This design was run with a modified .lib file in place of the original IHP SG13G2 PDK's. Gate delays, capacitances and power were changed (see the excerpt below), so these are not the results of the original IHP SG13G2. The PDK's .lef, .gds and wire RC files are unchanged.

===== config.mk =====
export PLATFORM = ihp-sg13g2
export DESIGN_NAME = cache_refill_ctrl
export DESIGN_NICKNAME = d
export VERILOG_FILES = /design/src/rtl/cache_refill_ctrl.sv
export SDC_FILE = /design/constraint.sdc
export NUM_CORES = 1
export LEC_CHECK = 0
export ABC_CLOCK_PERIOD_IN_PS = 3850
export BUFFER_PORTS_ARGS = -buffer_cell sg13g2_buf_4
export CORE_MARGIN = 20
export CORE_UTILIZATION = 35
export DETAILED_ROUTE_END_ITERATION = 7
export LIB_FILES = /design/modified/sg13g2_stdcell_typ_1p20V_25C.lib
export PLACE_DENSITY = 0.64
export SLEW_MARGIN = 20
export SYNTH_ARGS = -nofsm -noshare
export SYNTH_HDL_FRONTEND = slang
export SYNTH_SLANG_ARGS = --single-unit

===== constraint.sdc =====
create_clock -name clk -period 3.85 [get_ports clk]
set_input_delay 1.155 -clock clk [delete_from_list [all_inputs] [get_ports clk]]
set_output_delay 1.155 -clock clk [all_outputs]
set_load 0.005 [all_outputs]

===== src/rtl/cache_refill_ctrl.sv =====
// Lookup/refill controller for a direct-mapped cache: checks one request at a time and
// refills a missed 256-byte line from main memory as LINE_BEATS ascending 32-bit beats.
module cache_refill_ctrl #(
    parameter int LINE_BEATS = 64,
    parameter int CNT_W      = 16
) (
    input  logic             clk,
    input  logic             rst,
    input  logic             req_valid,
    input  logic [31:0]      req_addr,
    output logic             req_ready,
    output logic [15:0]      lk_tag,
    output logic [7:0]       lk_index,
    input  logic             hit,
    output logic             mem_rd_req,
    output logic [31:0]      mem_addr,
    input  logic             mem_rd_ack,
    input  logic             mem_rd_valid,
    input  logic [31:0]      mem_rd_data,
    output logic             cache_we,
    output logic [7:0]       cache_index,
    output logic [5:0]       cache_word,
    output logic [31:0]      cache_wdata,
    output logic             tag_we,
    output logic [15:0]      tag_wdata,
    output logic             tag_vwdata,
    output logic             resp_valid,
    output logic             resp_hit,
    input  logic             resp_ready,
    output logic [CNT_W-1:0] hit_cnt,
    output logic [CNT_W-1:0] miss_cnt
);

    typedef enum logic [2:0] {
        IDLE  = 3'd0,
        CHECK = 3'd1,
        MREQ  = 3'd2,
        FILL  = 3'd3,
        TAGWR = 3'd4,
        RESP  = 3'd5
    } state_t;

    localparam logic [5:0] LAST_BEAT = 6'(LINE_BEATS - 1);

    state_t     state;
    logic [5:0] beat;
    logic       fill_wr;

    // The byte offset never matters: the whole line is always fetched.
    logic unused_offset;
    assign unused_offset = ^req_addr[7:0];

    always_ff @(posedge clk) begin
        if (rst) begin
            state    <= IDLE;
            lk_tag   <= '0;
            lk_index <= '0;
            beat     <= '0;
            resp_hit <= 1'b0;
            hit_cnt  <= '0;
            miss_cnt <= '0;
        end else begin
            case (state)
                IDLE: begin
                    if (req_valid) begin
                        lk_tag   <= req_addr[31:16];
                        lk_index <= req_addr[15:8];
                        state    <= CHECK;
                    end
                end
                CHECK: begin
                    if (hit) begin
                        resp_hit <= 1'b1;
                        if (hit_cnt != '1)
                            hit_cnt <= hit_cnt + 1'b1;
                        state <= RESP;
                    end else begin
                        if (miss_cnt != '1)
                            miss_cnt <= miss_cnt + 1'b1;
                        state <= MREQ;
                    end
                end
                MREQ: begin
                    if (mem_rd_ack) begin
                        beat  <= '0;
                        state <= FILL;
                    end
                end
                FILL: begin
                    // Hold the counter on the last beat so it can never wrap.
                    if (mem_rd_valid) begin
                        if (beat == LAST_BEAT)
                            state <= TAGWR;
                        else
                            beat <= beat + 1'b1;
                    end
                end
                TAGWR: begin
                    resp_hit <= 1'b0;
                    state    <= RESP;
                end
                RESP: begin
                    if (resp_ready)
                        state <= IDLE;
                end
                default: state <= IDLE;
            endcase
        end
    end

    assign req_ready  = (state == IDLE);
    assign mem_rd_req = (state == MREQ);
    assign mem_addr   = {lk_tag, lk_index, 8'h00};
    assign resp_valid = (state == RESP);

    assign fill_wr     = (state == FILL) && mem_rd_valid;
    assign cache_we    = fill_wr;
    assign cache_index = lk_index;
    assign cache_word  = beat;
    assign cache_wdata = fill_wr ? mem_rd_data : 32'h0;

    // A miss invalidates the line in CHECK, so an aborted refill can never look like a hit.
    assign tag_we     = ((state == CHECK) && !hit) || (state == TAGWR);
    assign tag_wdata  = lk_tag;
    assign tag_vwdata = (state == TAGWR);

    a_we_exclusive: assert property (@(posedge clk) !(cache_we && tag_we));

    a_resp_hold: assert property (@(posedge clk) disable iff (rst)
        (resp_valid && !resp_ready) |=> (resp_valid && $stable(resp_hit)));

    a_mreq_hold: assert property (@(posedge clk) disable iff (rst)
        (mem_rd_req && !mem_rd_ack) |=> (mem_rd_req && $stable(mem_addr)));

endmodule


===== ihp-sg13g2_excerpts/config.mk =====
# Some lines of ihp-sg13g2/config.mk
# A value set with ?= is a default, which the design's own settings replace.
export DONT_USE_CELLS += \
sg13g2_lgcp_1 \
sg13g2_sighold \
sg13g2_slgcp_1 \
sg13g2_dfrbp_2
export CORE_MARGIN ?= 17.5
export PLACE_DENSITY ?= 0.65
export MIN_ROUTING_LAYER    ?= Metal2
export MAX_ROUTING_LAYER    ?= Metal5

===== ihp-sg13g2_excerpts/tech.lef =====
# Some lines of ihp-sg13g2/lef/sg13g2_tech.lef
LAYER Metal2
  TYPE ROUTING ;
  DIRECTION VERTICAL ;
  PITCH 0.48 ;
  WIDTH 0.20 ;
END Metal2
LAYER Metal3
  TYPE ROUTING ;
  DIRECTION HORIZONTAL ;
  PITCH 0.42 ;
  WIDTH 0.20 ;
END Metal3
LAYER Metal4
  TYPE ROUTING ;
  DIRECTION VERTICAL ;
  PITCH 0.48 ;
  WIDTH 0.20 ;
END Metal4
LAYER Metal5
  TYPE ROUTING ;
  DIRECTION HORIZONTAL ;
  PITCH 0.42 ;
  WIDTH 0.20 ;
END Metal5
# Some lines of ihp-sg13g2/lef/sg13g2_stdcell.lef
SITE CoreSite
  CLASS CORE ;
  SIZE 0.48 BY 3.78 ;
END CoreSite

===== ihp-sg13g2_excerpts/setRC.tcl =====
# Some lines of ihp-sg13g2/setRC.tcl
# Resistance in kohm and capacitance in pF, per um of wire. Final timing uses extracted values instead.
set_layer_rc -layer Metal2 -resistance 2.53519E-03 -capacitance 1.69121E-04
set_layer_rc -layer Metal3 -resistance 1.54329E-03 -capacitance 1.82832E-04
set_layer_rc -layer Metal4 -resistance 6.31424E-04 -capacitance 1.66454E-04
set_layer_rc -layer Metal5 -resistance 6.84051E-04 -capacitance 8.57431E-05
set_wire_rc -signal -resistance 2.07259E-03 -capacitance 1.73072E-04
set_wire_rc -clock -resistance 2.48603E-03 -capacitance 1.44812E-04

===== ihp-sg13g2_excerpts/modified/cells.lib =====
/* modified .lib (not the original values) */
/* An excerpt, not the whole library; the values are the modified ones that the flow read. It holds,
   for a selection of cell families, the type with the most instances after synthesis of the first
   run. It also covers part of the worst setup path after layout of the first run. Some of that
   path's arcs have their delay table, with only the index points near the path's slews and loads.
   The other tables are samples, cut to their first index points. Other cells, attributes and tables
   are omitted. */
/* /design/modified/sg13g2_stdcell_typ_1p20V_25C.lib (modified) */
library (sg13g2_stdcell_typ_1p20V_25C) {
  delay_model : table_lookup;
  capacitive_load_unit (1,pf);
  leakage_power_unit : "1pW";
  time_unit : "1ns";
  voltage_unit : "1V";
  nom_voltage : 1.2;
  power_lut_template (POWER_7x7ds1) {
    variable_1 : input_transition_time;
    variable_2 : total_output_net_capacitance;
  }
  lu_table_template (TIMING_DELAY_7x7ds1) {
    variable_1 : input_net_transition;
    variable_2 : total_output_net_capacitance;
  }
  power_lut_template (passive_POWER_7x1ds1) {
    variable_1 : input_transition_time;
  }
  cell (sg13g2_a21oi_1) {
    area : 9.072;
    cell_leakage_power : 138.517;
    pin (Y) {
      direction : "output";
      function : "!((A1*A2)+B1)";
      timing () {
        related_pin : "A1";
        timing_sense : negative_unate;
        timing_type : combinational;
        cell_rise (TIMING_DELAY_7x7ds1) {
          index_1 ("0.0186, 0.0966, 0.174");
          index_2 ("0.001, 0.0234");
          values ( \
            "0.0417501, 0.159046", \
            "0.0646565, 0.187934", \
            "0.0771956, 0.212222" \
          );
        }
      }
    }
    pin (A1) {
      direction : "input";
      capacitance : 0.00322489;
      rise_capacitance : 0.00319493;
      fall_capacitance : 0.00325485;
    }
    pin (A2) {
      direction : "input";
      capacitance : 0.00326295;
      rise_capacitance : 0.00331253;
      fall_capacitance : 0.00321338;
    }
    pin (B1) {
      direction : "input";
      capacitance : 0.00307977;
      rise_capacitance : 0.00315522;
      fall_capacitance : 0.00300434;
    }
  }
  cell (sg13g2_and2_1) {
    area : 9.072;
    cell_leakage_power : 188.526;
    pin (X) {
      direction : "output";
      function : "(A*B)";
      timing () {
        related_pin : "B";
        timing_sense : positive_unate;
        timing_type : combinational;
        cell_rise (TIMING_DELAY_7x7ds1) {
          index_1 ("0.0966, 0.174");
          index_2 ("0.001, 0.0234");
          values ( \
            "0.073283, 0.123418", \
            "0.0884592, 0.139457" \
          );
        }
      }
    }
    pin (A) {
      direction : "input";
      capacitance : 0.0020849;
      rise_capacitance : 0.00208638;
      fall_capacitance : 0.00208341;
    }
    pin (B) {
      direction : "input";
      capacitance : 0.00207962;
      rise_capacitance : 0.00212339;
      fall_capacitance : 0.00203585;
    }
  }
  cell (sg13g2_buf_1) {
    area : 7.2576;
    cell_leakage_power : 76.1187;
    pin (X) {
      direction : "output";
      function : "A";
      timing () {
        related_pin : "A";
        timing_sense : positive_unate;
        timing_type : combinational;
        cell_rise (TIMING_DELAY_7x7ds1) {
          index_1 ("0.0186, 0.0966, 0.174");
          index_2 ("0.0234, 0.039");
          values ( \
            "0.121081, 0.166836", \
            "0.156689, 0.202519", \
            "0.179318, 0.22506" \
          );
        }
      }
      internal_power () {
        related_pin : "A";
        rise_power (POWER_7x7ds1) {
          index_1 ("0.0186, 0.0966, 0.174");
          index_2 ("0.001, 0.0234");
          values ( \
            "0.00360008, 0.00385838", \
            "0.00342912, 0.00364084", \
            "0.00345306, 0.00360837" \
          );
        }
      }
    }
    pin (A) {
      direction : "input";
      capacitance : 0.00269343;
      rise_capacitance : 0.00272835;
      fall_capacitance : 0.00265852;
    }
  }
  cell (sg13g2_buf_4) {
    area : 14.5152;
    pin (X) {
      direction : "output";
      function : "A";
      timing () {
        related_pin : "A";
        timing_sense : positive_unate;
        timing_type : combinational;
        cell_rise (TIMING_DELAY_7x7ds1) {
          index_1 ("0.0186, 0.0966, 0.174");
          index_2 ("0.001, 0.0936, 0.156");
          values ( \
            "0.0744058, 0.153796, 0.200019", \
            "0.11819, 0.198822, 0.244804", \
            "0.149172, 0.232401, 0.278206" \
          );
        }
      }
    }
    pin (A) {
      direction : "input";
      capacitance : 0.00440556;
      rise_capacitance : 0.00459245;
      fall_capacitance : 0.00421868;
    }
  }
  cell (sg13g2_dfrbpq_1) {
    area : 48.9888;
    cell_leakage_power : 566.673;
    pin (Q) {
      direction : "output";
      function : "IQ";
      timing () {
        related_pin : "CLK";
        timing_sense : non_unate;
        timing_type : rising_edge;
        cell_rise (TIMING_DELAY_7x7ds1) {
          index_1 ("0.0186, 0.0966");
          index_2 ("0.001, 0.0234, 0.039");
          values ( \
            "0.176633, 0.250358, 0.299305", \
            "0.219088, 0.293463, 0.342541" \
          );
        }
      }
    }
    pin (CLK) {
      direction : "input";
      capacitance : 0.00240962;
      rise_capacitance : 0.00258333;
      fall_capacitance : 0.00220696;
      internal_power () {
        rise_power (passive_POWER_7x1ds1) {
          index_1 ("0.0186, 0.0966, 0.174");
          values ( \
            "0.00651761, 0.00628969, 0.00630527" \
          );
        }
      }
    }
    pin (D) {
      direction : "input";
      capacitance : 0.00123507;
      rise_capacitance : 0.00122629;
      fall_capacitance : 0.00124386;
    }
    pin (RESET_B) {
      direction : "input";
      capacitance : 0.00442539;
      rise_capacitance : 0.00443403;
      fall_capacitance : 0.00441819;
    }
    ff (IQ,IQN) {
      clear : "RESET_B'";
      clocked_on : "CLK";
      next_state : "D";
    }
  }
  cell (sg13g2_inv_1) {
    area : 5.4432;
    cell_leakage_power : 46.6224;
    pin (Y) {
      direction : "output";
      function : "!(A)";
      timing () {
        related_pin : "A";
        timing_sense : negative_unate;
        timing_type : combinational;
        cell_fall (TIMING_DELAY_7x7ds1) {
          index_1 ("0.0186, 0.0966");
          index_2 ("0.001, 0.0234");
          values ( \
            "0.0169012, 0.061326", \
            "0.0337316, 0.100172" \
          );
        }
      }
    }
    pin (A) {
      direction : "input";
      capacitance : 0.0031542;
      rise_capacitance : 0.00321112;
      fall_capacitance : 0.00309728;
    }
  }
  cell (sg13g2_inv_2) {
    area : 7.2576;
    pin (Y) {
      direction : "output";
      function : "!(A)";
      timing () {
        related_pin : "A";
        timing_sense : negative_unate;
        timing_type : combinational;
        cell_rise (TIMING_DELAY_7x7ds1) {
          index_1 ("0.0186, 0.0966, 0.174");
          index_2 ("0.001, 0.0468, 0.078");
          values ( \
            "0.0151995, 0.0716568, 0.108417", \
            "0.028614, 0.107709, 0.145942", \
            "0.0351275, 0.136089, 0.178911" \
          );
        }
      }
    }
    pin (A) {
      direction : "input";
      capacitance : 0.00624237;
      rise_capacitance : 0.00635404;
      fall_capacitance : 0.00613069;
    }
  }
  cell (sg13g2_mux2_1) {
    area : 18.144;
    cell_leakage_power : 229.095;
    pin (X) {
      direction : "output";
      function : "(!S*A0)+(S*A1)";
      timing () {
        related_pin : "A0";
        timing_sense : positive_unate;
        timing_type : combinational;
        cell_rise (TIMING_DELAY_7x7ds1) {
          index_1 ("0.0186, 0.0966");
          index_2 ("0.001, 0.0234");
          values ( \
            "0.0754296, 0.142855", \
            "0.109336, 0.177079" \
          );
        }
      }
    }
    pin (A0) {
      direction : "input";
      capacitance : 0.00308641;
      rise_capacitance : 0.00313354;
      fall_capacitance : 0.00303927;
    }
    pin (A1) {
      direction : "input";
      capacitance : 0.00320192;
      rise_capacitance : 0.00324886;
      fall_capacitance : 0.00315498;
    }
    pin (S) {
      direction : "input";
      capacitance : 0.00560584;
      rise_capacitance : 0.00565721;
      fall_capacitance : 0.00555447;
    }
  }
  cell (sg13g2_nand2_1) {
    area : 7.2576;
    cell_leakage_power : 77.1833;
    pin (Y) {
      direction : "output";
      function : "!(A*B)";
      timing () {
        related_pin : "A";
        timing_sense : negative_unate;
        timing_type : combinational;
        cell_rise (TIMING_DELAY_7x7ds1) {
          index_1 ("0.0186, 0.0966");
          index_2 ("0.001, 0.0234, 0.039");
          values ( \
            "0.0236267, 0.0903347, 0.1353", \
            "0.0454538, 0.134694, 0.181263" \
          );
        }
      }
      internal_power () {
        related_pin : "B";
        rise_power (POWER_7x7ds1) {
          index_1 ("0.0186, 0.0966");
          index_2 ("0.001, 0.0234");
          values ( \
            "0.00209078, 0.00224892", \
            "0.00192727, 0.00210301" \
          );
        }
      }
    }
    pin (A) {
      direction : "input";
      capacitance : 0.00331882;
      rise_capacitance : 0.00336679;
      fall_capacitance : 0.00327085;
    }
    pin (B) {
      direction : "input";
      capacitance : 0.00342484;
      rise_capacitance : 0.00356043;
      fall_capacitance : 0.00328923;
    }
  }
  cell (sg13g2_nor2_1) {
    area : 7.2576;
    cell_leakage_power : 101.167;
    pin (Y) {
      direction : "output";
      function : "!(A+B)";
      timing () {
        related_pin : "A";
        timing_sense : negative_unate;
        timing_type : combinational;
        cell_rise (TIMING_DELAY_7x7ds1) {
          index_1 ("0.0186, 0.0966");
          index_2 ("0.001, 0.0234");
          values ( \
            "0.029783, 0.122771", \
            "0.0465835, 0.144868" \
          );
        }
      }
    }
    pin (A) {
      direction : "input";
      capacitance : 0.00334475;
      rise_capacitance : 0.0033134;
      fall_capacitance : 0.0033761;
    }
    pin (B) {
      direction : "input";
      capacitance : 0.00321097;
      rise_capacitance : 0.00329205;
      fall_capacitance : 0.00312987;
    }
  }
  cell (sg13g2_o21ai_1) {
    area : 9.072;
    cell_leakage_power : 177.296;
    pin (Y) {
      direction : "output";
      function : "!((A1+A2)*B1)";
      timing () {
        related_pin : "A1";
        timing_sense : negative_unate;
        timing_type : combinational;
        cell_rise (TIMING_DELAY_7x7ds1) {
          index_1 ("0.0186, 0.0966");
          index_2 ("0.001, 0.0234");
          values ( \
            "0.0695152, 0.232572", \
            "0.0991622, 0.266273" \
          );
        }
      }
    }
    pin (A1) {
      direction : "input";
      capacitance : 0.00293325;
      rise_capacitance : 0.00301384;
      fall_capacitance : 0.00285266;
    }
    pin (A2) {
      direction : "input";
      capacitance : 0.00290632;
      rise_capacitance : 0.00306896;
      fall_capacitance : 0.00274368;
    }
    pin (B1) {
      direction : "input";
      capacitance : 0.00279238;
      rise_capacitance : 0.00287067;
      fall_capacitance : 0.00271409;
    }
  }
  cell (sg13g2_or2_1) {
    area : 9.072;
    pin (X) {
      direction : "output";
      function : "(A+B)";
      timing () {
        related_pin : "A";
        timing_sense : positive_unate;
        timing_type : combinational;
        cell_fall (TIMING_DELAY_7x7ds1) {
          index_1 ("0.0186, 0.0966, 0.174");
          index_2 ("0.001, 0.0234");
          values ( \
            "0.114056, 0.193572", \
            "0.150168, 0.230696", \
            "0.175392, 0.25799" \
          );
        }
      }
    }
    pin (A) {
      direction : "input";
      capacitance : 0.00219719;
      rise_capacitance : 0.00218878;
      fall_capacitance : 0.00220559;
    }
    pin (B) {
      direction : "input";
      capacitance : 0.00204444;
      rise_capacitance : 0.00209057;
      fall_capacitance : 0.00199829;
    }
  }
  cell (sg13g2_or4_1) {
    area : 14.5152;
    cell_leakage_power : 100.528;
    pin (X) {
      direction : "output";
      function : "(A+B+C+D)";
    }
    pin (A) {
      direction : "input";
      capacitance : 0.00230319;
      rise_capacitance : 0.00231491;
      fall_capacitance : 0.00229147;
    }
    pin (B) {
      direction : "input";
      capacitance : 0.00222246;
      rise_capacitance : 0.0022537;
      fall_capacitance : 0.00219123;
    }
    pin (C) {
      direction : "input";
      capacitance : 0.00219331;
      rise_capacitance : 0.00223868;
      fall_capacitance : 0.00214794;
    }
    pin (D) {
      direction : "input";
      capacitance : 0.00212024;
      rise_capacitance : 0.00221305;
      fall_capacitance : 0.00202743;
    }
  }
  cell (sg13g2_tiehi) {
    area : 7.2576;
    cell_leakage_power : 60.9694;
    pin (L_HI) {
      direction : "output";
      function : "1";
    }
  }
}

The following results are with the modified .lib, not the original.
# Cells and area after synthesis of the first run, for the excerpt's cell types

Cells by type:

| cell type                     | count | area of all instances (µm²) |
|---|---|---|
| buf_1                         | 70    | 508.0 |
| dfrbpq_1                      | 66    | 3,233.3 |
| nand2_1                       | 66    | 479.0 |
| a21oi_1                       | 51    | 462.7 |
| and2_1                        | 38    | 344.7 |
| nor2_1                        | 37    | 268.5 |
| inv_1                         | 25    | 136.1 |
| o21ai_1                       | 19    | 172.4 |
| mux2_1                        | 13    | 235.9 |
| buf_4                         | 6     | 87.1 |
| or4_1                         | 4     | 58.1 |
| or2_1                         | 3     | 27.2 |
| inv_2                         | 1     | 7.3 |
| tiehi                         | 1     | 7.3 |
| types not in the excerpt (14) | 111   | 1,159.4 |
| total                         | 511   | 7,186.8 |

# Slew, load and delay along the final worst setup path of the first run

Loads are pin plus wire capacitance. Wire resistance can move a delay away from a plain table lookup.

Kind: input -> output
Arrival at the input port: 1.1550 ns

Arcs:

| cell type | arc    | transitions  | wire delay to the input (ns) | input slew (ns) | fanout | output load (pF) | arc delay (ns) |
|---|---|---|---|---|---|---|---|
| buf_4     | A -> X | rise -> rise | 0.0001                       | 0.0002          | 5      | 0.0252           | 0.0845 |
| inv_1     | A -> Y | rise -> fall | 0.0005                       | 0.0419          | 2      | 0.0071           | 0.0359 |
| or2_1     | A -> X | fall -> fall | 0.0000                       | 0.0268          | 3      | 0.0177           | 0.1772 |
| inv_2     | A -> Y | fall -> rise | 0.0002                       | 0.0920          | 7      | 0.0237           | 0.0660 |
| buf_1     | A -> X | rise -> rise | 0.0004                       | 0.0565          | 8      | 0.0273           | 0.1497 |
| buf_1     | A -> X | rise -> rise | 0.0004                       | 0.1233          | 8      | 0.0282           | 0.1783 |
| buf_1     | A -> X | rise -> rise | 0.0003                       | 0.1270          | 8      | 0.0246           | 0.1691 |
| and2_1    | B -> X | rise -> rise | 0.0002                       | 0.1123          | 1      | 0.0099           | 0.0963 |
| buf_4     | A -> X | rise -> rise | 0.0002                       | 0.0382          | 1      | 0.0082           | 0.0916 |

Arrival time: 2.2060 ns
Required time: 2.6950 ns
Setup slack: 0.4890 ns

The following results are with the modified .lib, not the original.
==> reports/metrics.yaml, run 1 <==
critical_path:
  reg2reg_from: "state[1]"
  worstSetupEndpointType: "output pin"
  cp_slowest_stage_delay_ns: 0.18
  rr_endpoint: "miss_cnt[12]"
  crit_fanout: 8
  cp_slowest_cell: "or2_1"
  path_buf_inv: 7
  start_kind: "primary input"
  reg2reg_slack_ns: 2.36
  cpMostUsedCell: "buf_1"
  required_ns: 2.69
  reg2reg_depth: 6
  crit_chain: "buf_4 -> inv_1 -> or2_1 -> inv_2 -> buf_1 -> buf_1 -> buf_1 -> and2_1 -> buf_4"
  cp.depth: 9
  critical_path_class: "primary input to output pin"
  cp-endpoint: "cache_wdata[27]"
  arrival_ns: 2.21
  cpLargestDelayFamily: "buffers and inverters"
  crit_start: "mem_rd_valid"
cts:
  cts_buffers: 17
  cts_sinks: 66
  cts_tree: "built"
  clockRootBuffer: "buf_8"
  clkTransAtPathRegs_ns: 0.03
  cts_max_level: 4
  clock_latency_ns: 0.34
  cts_setup_buffers: 0
  cts_resized: 0
  cts.path.max_buffers: 2
  ctsHoldBuffers: 0
placement:
  placed_area_um2: 10300
  dp_cells: 736
  pre_cts_ws_ns: 0.479
  hpwlAfterDp_um: 16700
  globalplace.congestion: 0.607
  io_buffers: 211
sta:
  hold_slack_ns: 0.331
  skew_ns: 0.00862
  finalHoldViolCount: 0
  fin_crit_sh_pct: 87.3
  rsz0062_at_grt: "no"
  setup_ws_ns: 0.489
  fin_tns_setup_ns: 0
  fmax_mhz: 298
  finalCriticalPeriod_ns: 3.36
  drv_fanout: 1
  final_max_slew_viol_count: 0
  setup_viol: 0
  relSlewSlack_pct: 85.1
  worstMarginPinSlew_ns: 0.373
grt:
  grt_overflow_total: 0
  grt_pass1_vias: 4118
  grt_max_degree: 17
  grt_use_total_pct: 8.02
  antenna_found_initial: 0
  grt_pass1_wl_um: 30100
floorplan:
  tap_cells: 0
  initial_utilization_pct: 35.9
  die_area_um2: 33600
  dieWidth_um: 183
  io_pins: 228
  placeableCoreArea_um2: 20000
  fp-row-count: 37
  die_y_um: 183
drt:
  metal2_length_um: 11600
  routedWlPerCell_um: 26.1
  drt_iter0_drc: 157
  wl_um: 20000
  drc_errors: 0
  wl_metal4_um: 166
  wl_metal3_um: 8300
  vias_per_cell: 5.20
  top_layer_used: "Metal4"
  dr.pass1.iters: 4
  ant_nets: 0
  vias: 3985
power:
  p_per_area_nw_per_um2: 163
  irDropWorstVdd_mv: 1.79
  power.leakage_nw: 639
  finalPower_mw: 1.81
yosys:
  syn_area_um2: 7190
  synth_cell_type_count: 28
  synth-main-ff-cell: "dfrbpq_1"
  synthCells: 511
  synth_seq_area_share_pct: 45.0
  synth_warnings: 1
  avgSynthCellArea_um2: 14.1
  synth-seq-cells: 66
cells_and_area:
  syn_to_final_growth_pct: 55.0
  stdcell_area_um2: 11100
  drive_gt1_share_pct: 29.9
  diodes: 0
  fillers: 1147
  layout.nets: 826
  post-route-util_pct: 55.7
  finalNonFillerCells: 767
worst_hold_path:
  hold_class: "register to register"
flow_run:
  maxCapViolations: 0
status:
  violations: "fanout limit"
  outcome: "complete, but fails checks"
## cell usage in the layout (no fill, tap or decap), types with 17 or more instances in the layout
cell	synthesis	final
buf_1	70	43
nor2_1	37	37
nand2_1	66	66
tiehi	1	66
inv_1	25	25
buf_4	6	211
o21ai_1	19	19
nor3_1	17	17
dfrbpq_1	66	66
and2_1	38	38
a21oi_1	51	51
## cells in the mapped netlist (6+ instances only)
cell type / instances / area, um2
and4_1: 7 / 102
nor2b_1: 16 / 145
buf_4: 6 / 87.1
o21ai_1: 19 / 172
nor2_1: 37 / 269
buf_2: 11 / 99.8
a221oi_1: 8 / 116
a21oi_1: 51 / 463
mux2_1: 13 / 236
nand4_1: 11 / 120
nor4_1: 16 / 174
dfrbpq_1: 66 / 3230
nor3_1: 17 / 154
nand2_1: 66 / 479
and2_1: 38 / 345
buf_1: 70 / 508
inv_1: 25 / 136
nand3_1: 15 / 136
## registers in the layout, summed over array words and instances, names as in the netlist
name,count
hit_cnt,16
lk_tag,16
miss_cnt,16
cache_index,8
cache_word,6
state,3
resp_hit,1
## worst register-to-register path, delay by kind of cell, from the launching register on
family                 cells  stage delay, ns
buffers and inverters      2            0.34
and+or+nand+nor            3            0.75
AOI/OAI and AO/OA          1            0.07
DFF                        1            0.20
## how the worst min path moves through the flow
stage,start,end,slack [ns],depth (start not counted)
floorplan,resp_hit,resp_hit,0.30,2
global placement,resp_hit,resp_hit,0.32,2
detailed placement,resp_hit,resp_hit,0.33,2
CTS,resp_hit,resp_hit,0.34,2
global route,cache_word[5],cache_word[5],0.36,2
finish,resp_hit,resp_hit,0.33,2
## final cells by class
class / instances / area, um2 / share of cell area [%]
Multi-Input combinational cell: 330 / 3100 / 27.8
Tie cell: 74 / 537 / 4.82
Timing Repair Buffer: 240 / 3270 / 29.4
Inverter: 26 / 143 / 1.29
Sequential cell: 66 / 3230 / 29.0
Clock buffer: 31 / 851 / 7.64
## report_power, final
group | internal (mW) | switching, mW
logic | 0.194 | 0.259
clock network | 0.419 | 0.272
registers | 0.608 | 0.0600
## cells by family after synthesis
| logic type | synth area share, % |
|---|---|
| other | 0.202 |
| multiplexers | 3.28 |
| buffers and inverters | 11.7 |
| AO/OA/AOI/OAI | 11.0 |
| flip-flops | 45.0 |
| AND/OR/NAND/NOR | 28.9 |
## per-layer routing
metal	global-route usage [%]	up-vias
Metal1	-	2156
Metal2	21.4	1797
Metal3	11.8	32
Metal4	0	0
Metal5	0	-
No activity file was read; power rests on OpenSTA's default activity.
==> inputs of run 2 (changes only) <==
--- a/config.mk
+++ b/config.mk
@@ -5,10 +5,12 @@
 export SDC_FILE = /design/constraint.sdc
 export NUM_CORES = 1
 export LEC_CHECK = 0
+export ABC_AREA = 1
 export ABC_CLOCK_PERIOD_IN_PS = 3850
 export BUFFER_PORTS_ARGS = -buffer_cell sg13g2_buf_4
 export CORE_MARGIN = 20
 export CORE_UTILIZATION = 35
+export CTS_CLUSTER_DIAMETER = 30
 export DETAILED_ROUTE_END_ITERATION = 7
 export LIB_FILES = /design/modified/sg13g2_stdcell_typ_1p20V_25C.lib
 export PLACE_DENSITY = 0.64
The following results are with the modified .lib, not the original.
==> run 2 against run 1 <==
Effect of this change:
- the flow still finishes with violations (fanout limit)
- first-iteration DRC count fell by 23%
- critical endpoint is now cache_wdata[24]
- total power grew 11%
- global-route usage is 0.39 points lower
- hold slack worse by 0.013 ns
- clock power is 1% lower
- combinational power increased by 29%
- die area shrank 1.3%
- routed wire length fell by 7.1%
==> reports/metrics.yaml, run 2 <==
sta:
  relSlewSlack_pct: 88.0
  drv_fanout: 1
  fmax_mhz: 315
  fin_tns_setup_ns: 0
  worstMarginPinSlew_ns: 0.302
  skew_ns: 0.00596
  setup_viol: 0
  finalHoldViolCount: 0
  final_max_slew_viol_count: 0
  setup_ws_ns: 0.678
  fin_crit_sh_pct: 82.4
  rsz0062_at_grt: "no"
  finalCriticalPeriod_ns: 3.17
power:
  irDropWorstVdd_mv: 3.87
  power.leakage_nw: 601
  p_per_area_nw_per_um2: 181
critical_path:
  arrival_ns: 2.02
  cp_slowest_cell: "buf_1"
  crit_chain: "buf_4 -> inv_1 -> nor2_1 -> inv_1 -> buf_1 -> buf_1 -> nor2b_1 -> buf_4"
  crit_fanout: 8
  required_ns: 2.69
  start_kind: "primary input"
  critical_path_class: "primary input to output pin"
  worstSetupEndpointType: "output pin"
  cp_slowest_stage_delay_ns: 0.17
drt:
  dr.pass1.iters: 4
  drt_iter0_drc: 121
  wl_um: 18600
  vias: 3684
  drc_errors: 0
  routedWlPerCell_um: 23.7
  ant_nets: 0
  vias_per_cell: 4.69
floorplan:
  placeableCoreArea_um2: 19300
  io_pins: 228
  tap_cells: 0
  die_area_um2: 33200
  initial_utilization_pct: 36.7
  fp-row-count: 36
  dieWidth_um: 182
  die_y_um: 182
placement:
  placed_area_um2: 10200
  globalplace.congestion: 0.628
  io_buffers: 211
  dp_cells: 754
  pre_cts_ws_ns: 0.649
  hpwlAfterDp_um: 16100
grt:
  antenna_found_initial: 0
  grt_pass1_vias: 3902
  grt_pass1_wl_um: 28300
  grt_use_total_pct: 7.64
  grt_max_degree: 17
  grt_overflow_total: 0
yosys:
  ys_top_cells_by_area: "dfrbpq_1, nor2_1, nor3_1, buf_1, nor2b_1"
  netlist.area_leader.share_pct: 45.8
  synth_cell_type_count: 26
  synth_area_leader_cell: "dfrbpq_1"
  synth_seq_area_share_pct: 45.8
  avgSynthCellArea_um2: 13.6
  synth-seq-cells: 66
  synth_commonest_cells: "nor2_1, buf_1, nor3_1"
  synthCells: 519
  yosysMostFrequentCell: "nor2_1"
  synth-main-ff-cell: "dfrbpq_1"
  syn_area_um2: 7070
  synth_warnings: 1
cells_and_area:
  diodes: 0
  multi_input_area_um2: 2950
  final_common_cell: "buf_4"
  syn_to_final_growth_pct: 57.1
  final_cell_mix: "buf_4, nor2_1, nor3_1"
  area.sequential_um2: 3230
  stdcell_area_um2: 11100
  fillers: 1064
  finalNonFillerCells: 785
  drive_gt1_share_pct: 33.2
  layout.nets: 844
  largestRegisters: "hit_cnt (16), lk_tag (16), miss_cnt (16)"
cts:
  cts_max_level: 4
  clkTransAtPathRegs_ns: 0.03
  ctsHoldBuffers: 0
  clockRootBuffer: "buf_8"
  cts.path.max_buffers: 2
  clock_latency_ns: 0.34
  cts_resized: 0
  cts_tree: "built"
  cts_buffers: 17
  cts_setup_buffers: 0
  cts_sinks: 66
status:
  violations: "fanout limit"
  outcome: "complete, but fails checks"
flow_run:
  maxCapViolations: 0
worst_hold_path:
  hold_class: "register to register"
run 2: report_power, final:
group	switching [mW]	internal (mW)	total, mW
clock network	0.262	0.420	0.682
registers	0.0979	0.645	0.743
logic	0.325	0.257	0.583
total	0.686	1.32	2.01
run 2: stage by stage:
step | hold WS [ns] | power (mW) | util [%]
floorplan | 0.295 | 0.991 | -
global placement | 0.308 | 1.33 | 53.2
detailed placement | 0.312 | 1.34 | 53.2
CTS | 0.322 | 2.04 | 57.6
global route | 0.337 | 2.15 | 57.6
finish | 0.318 | 2.01 | 57.6
run 2: cell type report:
| cell class | count | area share, % |
|---|---|---|
| timing repair buffer | 237 | 29.3 |
| tie | 74 | 4.84 |
| inverter | 50 | 2.45 |
| multi-input combinational | 327 | 26.6 |
| clock buffer | 31 | 7.67 |
| sequential | 66 | 29.1 |
run 2: metal layers:
layer   global-route usage (%)  wire [um]  up-vias
Metal2                    16.8       8620     1592
Metal4                       0         85        0
Metal5                       0          0        -
Metal1                       -          -     2076
Metal3                    14.0       9910       16
run 2: cells by family (layout without fill, tap and decap cells):
group	Yosys count	count (layout)	share of synthesized area [%]
simple gates	298	298	37.3
flops	66	66	45.8
xor+xnor	9	9	1.85
compound gates	20	20	2.59
buf+inv	124	318	12.2
other cells	2	74	0.205
run 2: final timing paths:
kind / start / end / slack, ns / depth (start not counted)
max: mem_rd_valid / cache_wdata[24] / 0.68 / 8
min: cache_word[3] / cache_word[3] / 0.32 / 2
max reg2reg: hit_cnt[0] / hit_cnt[12] / 2.00 / 14
min reg2reg: cache_word[3] / cache_word[3] / 0.32 / 2
run 2: worst max-delay path, delay by kind of cell:
family | cells | cell delay (ns)
buffers and inverters | 6 | 0.70
AND/OR/NAND/NOR | 2 | 0.16
==> inputs of run 3 (changes only) <==
--- a/config.mk
+++ b/config.mk
@@ -5,15 +5,15 @@
 export SDC_FILE = /design/constraint.sdc
 export NUM_CORES = 1
 export LEC_CHECK = 0
-export ABC_AREA = 1
-export ABC_CLOCK_PERIOD_IN_PS = 3850
+export ABC_AREA = 0
+export ABC_CLOCK_PERIOD_IN_PS = 2900
 export BUFFER_PORTS_ARGS = -buffer_cell sg13g2_buf_4
 export CORE_MARGIN = 20
 export CORE_UTILIZATION = 35
 export CTS_CLUSTER_DIAMETER = 30
 export DETAILED_ROUTE_END_ITERATION = 7
 export LIB_FILES = /design/modified/sg13g2_stdcell_typ_1p20V_25C.lib
-export PLACE_DENSITY = 0.64
+export PLACE_DENSITY = 0.67
 export SLEW_MARGIN = 20
 export SYNTH_ARGS = -nofsm -noshare
 export SYNTH_HDL_FRONTEND = slang
==> constraint.sdc (replaced) <==
create_clock -name clk -period 2.9 [get_ports clk]
set_input_delay 0.87 -clock clk [delete_from_list [all_inputs] [get_ports clk]]
set_output_delay 0.87 -clock clk [all_outputs]
set_load 0.005 [all_outputs]
The following results are with the modified .lib, not the original.
==> run 3 against run 2 <==
Effect of this change:
- the flow still finishes with violations (fanout limit)
- total power up 20%
- global-route usage up 0.32 points
- design area up 0.49%
- largest power group is now clock
- sequential share of layout area down 0.14 points
- die area up 1.3%
- largest cell class unchanged
- hold slack better by 0.018 ns
- via count up 8.7%
- clock-buffer cell count unchanged
- highest routed layer unchanged
==> reports/metrics.yaml, run 3 (same netlist as run 1, synthesis figures left out) <==
status:
  outcome: "complete, but fails checks"
  violations: "fanout limit"
critical_path:
  required_ns: 2.03
  crit_fanout: 8
  crit_chain: "buf_4 -> inv_1 -> or2_1 -> inv_2 -> buf_8 -> buf_2 -> buf_2 -> buf_1 -> and2_1 -> buf_4"
  arrival_ns: 1.87
  critical_path_class: "primary input to output pin"
  worstSetupEndpointType: "output pin"
  cp_slowest_cell: "or2_1"
  start_kind: "primary input"
  cp_slowest_stage_delay_ns: 0.17
cts:
  cts_max_level: 4
  cts_buffers: 17
  clockRootBuffer: "buf_8"
  cts.path.max_buffers: 2
  clock_latency_ns: 0.33
  cts_tree: "built"
  clkTransAtPathRegs_ns: 0.03
  ctsHoldBuffers: 0
  cts_sinks: 66
  cts_resized: 0
  cts_setup_buffers: 0
drt:
  dr.pass1.iters: 4
  routedWlPerCell_um: 25.4
  vias: 4004
  wl_um: 19500
  drc_errors: 0
  drt_iter0_drc: 176
  ant_nets: 0
  vias_per_cell: 5.23
cells_and_area:
  final_common_cell: "buf_4"
  stdcell_area_um2: 11200
  final_cell_mix: "buf_4, nand2_1, dfrbpq_1, tiehi, a21oi_1"
  finalNonFillerCells: 766
  largestRegisters: "hit_cnt (16), lk_tag (16), miss_cnt (16)"
  drive_gt1_share_pct: 30.4
  syn_to_final_growth_pct: 55.2
  post-route-util_pct: 55.8
  layout.nets: 825
  diodes: 0
placement:
  placed_area_um2: 10300
  globalplace.congestion: 0.612
  pre_cts_ws_ns: 0.155
  io_buffers: 211
  dp_cells: 735
  hpwlAfterDp_um: 16300
sta:
  setup_viol: 0
  finalHoldViolCount: 0
  relSlewSlack_pct: 85.4
  finalCriticalPeriod_ns: 2.74
  drv_fanout: 1
  skew_ns: 0.00706
  worstMarginPinSlew_ns: 0.367
  final_max_slew_viol_count: 0
  fin_tns_setup_ns: 0
  rsz0062_at_grt: "no"
  fin_crit_sh_pct: 94.5
  setup_ws_ns: 0.160
  fmax_mhz: 365
floorplan:
  die_area_um2: 33600
  fp-row-count: 37
  die_y_um: 183
  io_pins: 228
  tap_cells: 0
  dieWidth_um: 183
  initial_utilization_pct: 35.9
  placeableCoreArea_um2: 20000
grt:
  grt_pass1_wl_um: 30000
  antenna_found_initial: 0
  grt_max_degree: 17
  grt_pass1_vias: 4226
  grt_overflow_total: 0
  grt_use_total_pct: 7.96
power:
  p_per_area_nw_per_um2: 216
  power.leakage_nw: 646
  irDropWorstVdd_mv: 11.7
worst_hold_path:
  hold_class: "register to register"
flow_run:
  maxCapViolations: 0
[run 3: changes by cell type in the layout (fill, tap and decap cells not counted), sizes merged, moves of 7 or more]
cell,change
nor2b,-35
a221oi,+8
nand3,+11
nor2,-92
nand4,+11
and2,+36
a21oi,+32
and4,+7
nor3,-66
nor4,+12
o21ai,+19
nand2,+44
inv,-24
mux2,+13
[run 3: worst max-delay path: cells and delay by family]
| family | cells | cell delay (ns) |
|---|---|---|
| buffers and inverters | 8 | 0.74 |
| and+or+nand+nor | 2 | 0.26 |
[run 3: worst paths after layout]
kind                                    from         endpoint  slack (ns)  depth (start not counted)
worst min register to register      resp_hit         resp_hit        0.34                          2
worst max-delay path            mem_rd_valid  cache_wdata[28]        0.16                         10
worst max register to register      state[1]     miss_cnt[12]        1.43                          6
worst min-delay path                resp_hit         resp_hit        0.34                          2
[run 3: final cells by class]
cell class / count / area, um2
Inverter: 26 / 143
Sequential cell: 66 / 3230
Fill cell: 1097 / 8850
Clock buffer: 31 / 851
Multi-Input combinational cell: 330 / 3100
Tie cell: 74 / 537
Timing Repair Buffer: 239 / 3290
[run 3: metrics by stage]
| step | power [mW] | hold WS (ns) |
|---|---|---|
| 6_report | 2.40 | 0.337 |
| 5_1_grt | 2.55 | 0.362 |
| 4_1_cts | 2.44 | 0.345 |
| 3_5_place_dp | 1.50 | 0.327 |
| 3_3_place_gp | 1.49 | 0.321 |
| 2_1_floorplan | 1.18 | 0.304 |
[run 3: metal layers]
metal | GRT usage (%) | vias to the layer above | wire length (um)
Metal5 | 0 | - | 0
Metal2 | 20.7 | 1798 | 10700
Metal1 | - | 2141 | -
Metal4 | 0 | 0 | 403
Metal3 | 12.1 | 65 | 8410
[run 3: power breakdown]
part	total, mW	switching, mW	internal (mW)
Sequential	0.886	0.0789	0.807
Clock	0.915	0.358	0.557
Combinational	0.603	0.344	0.259
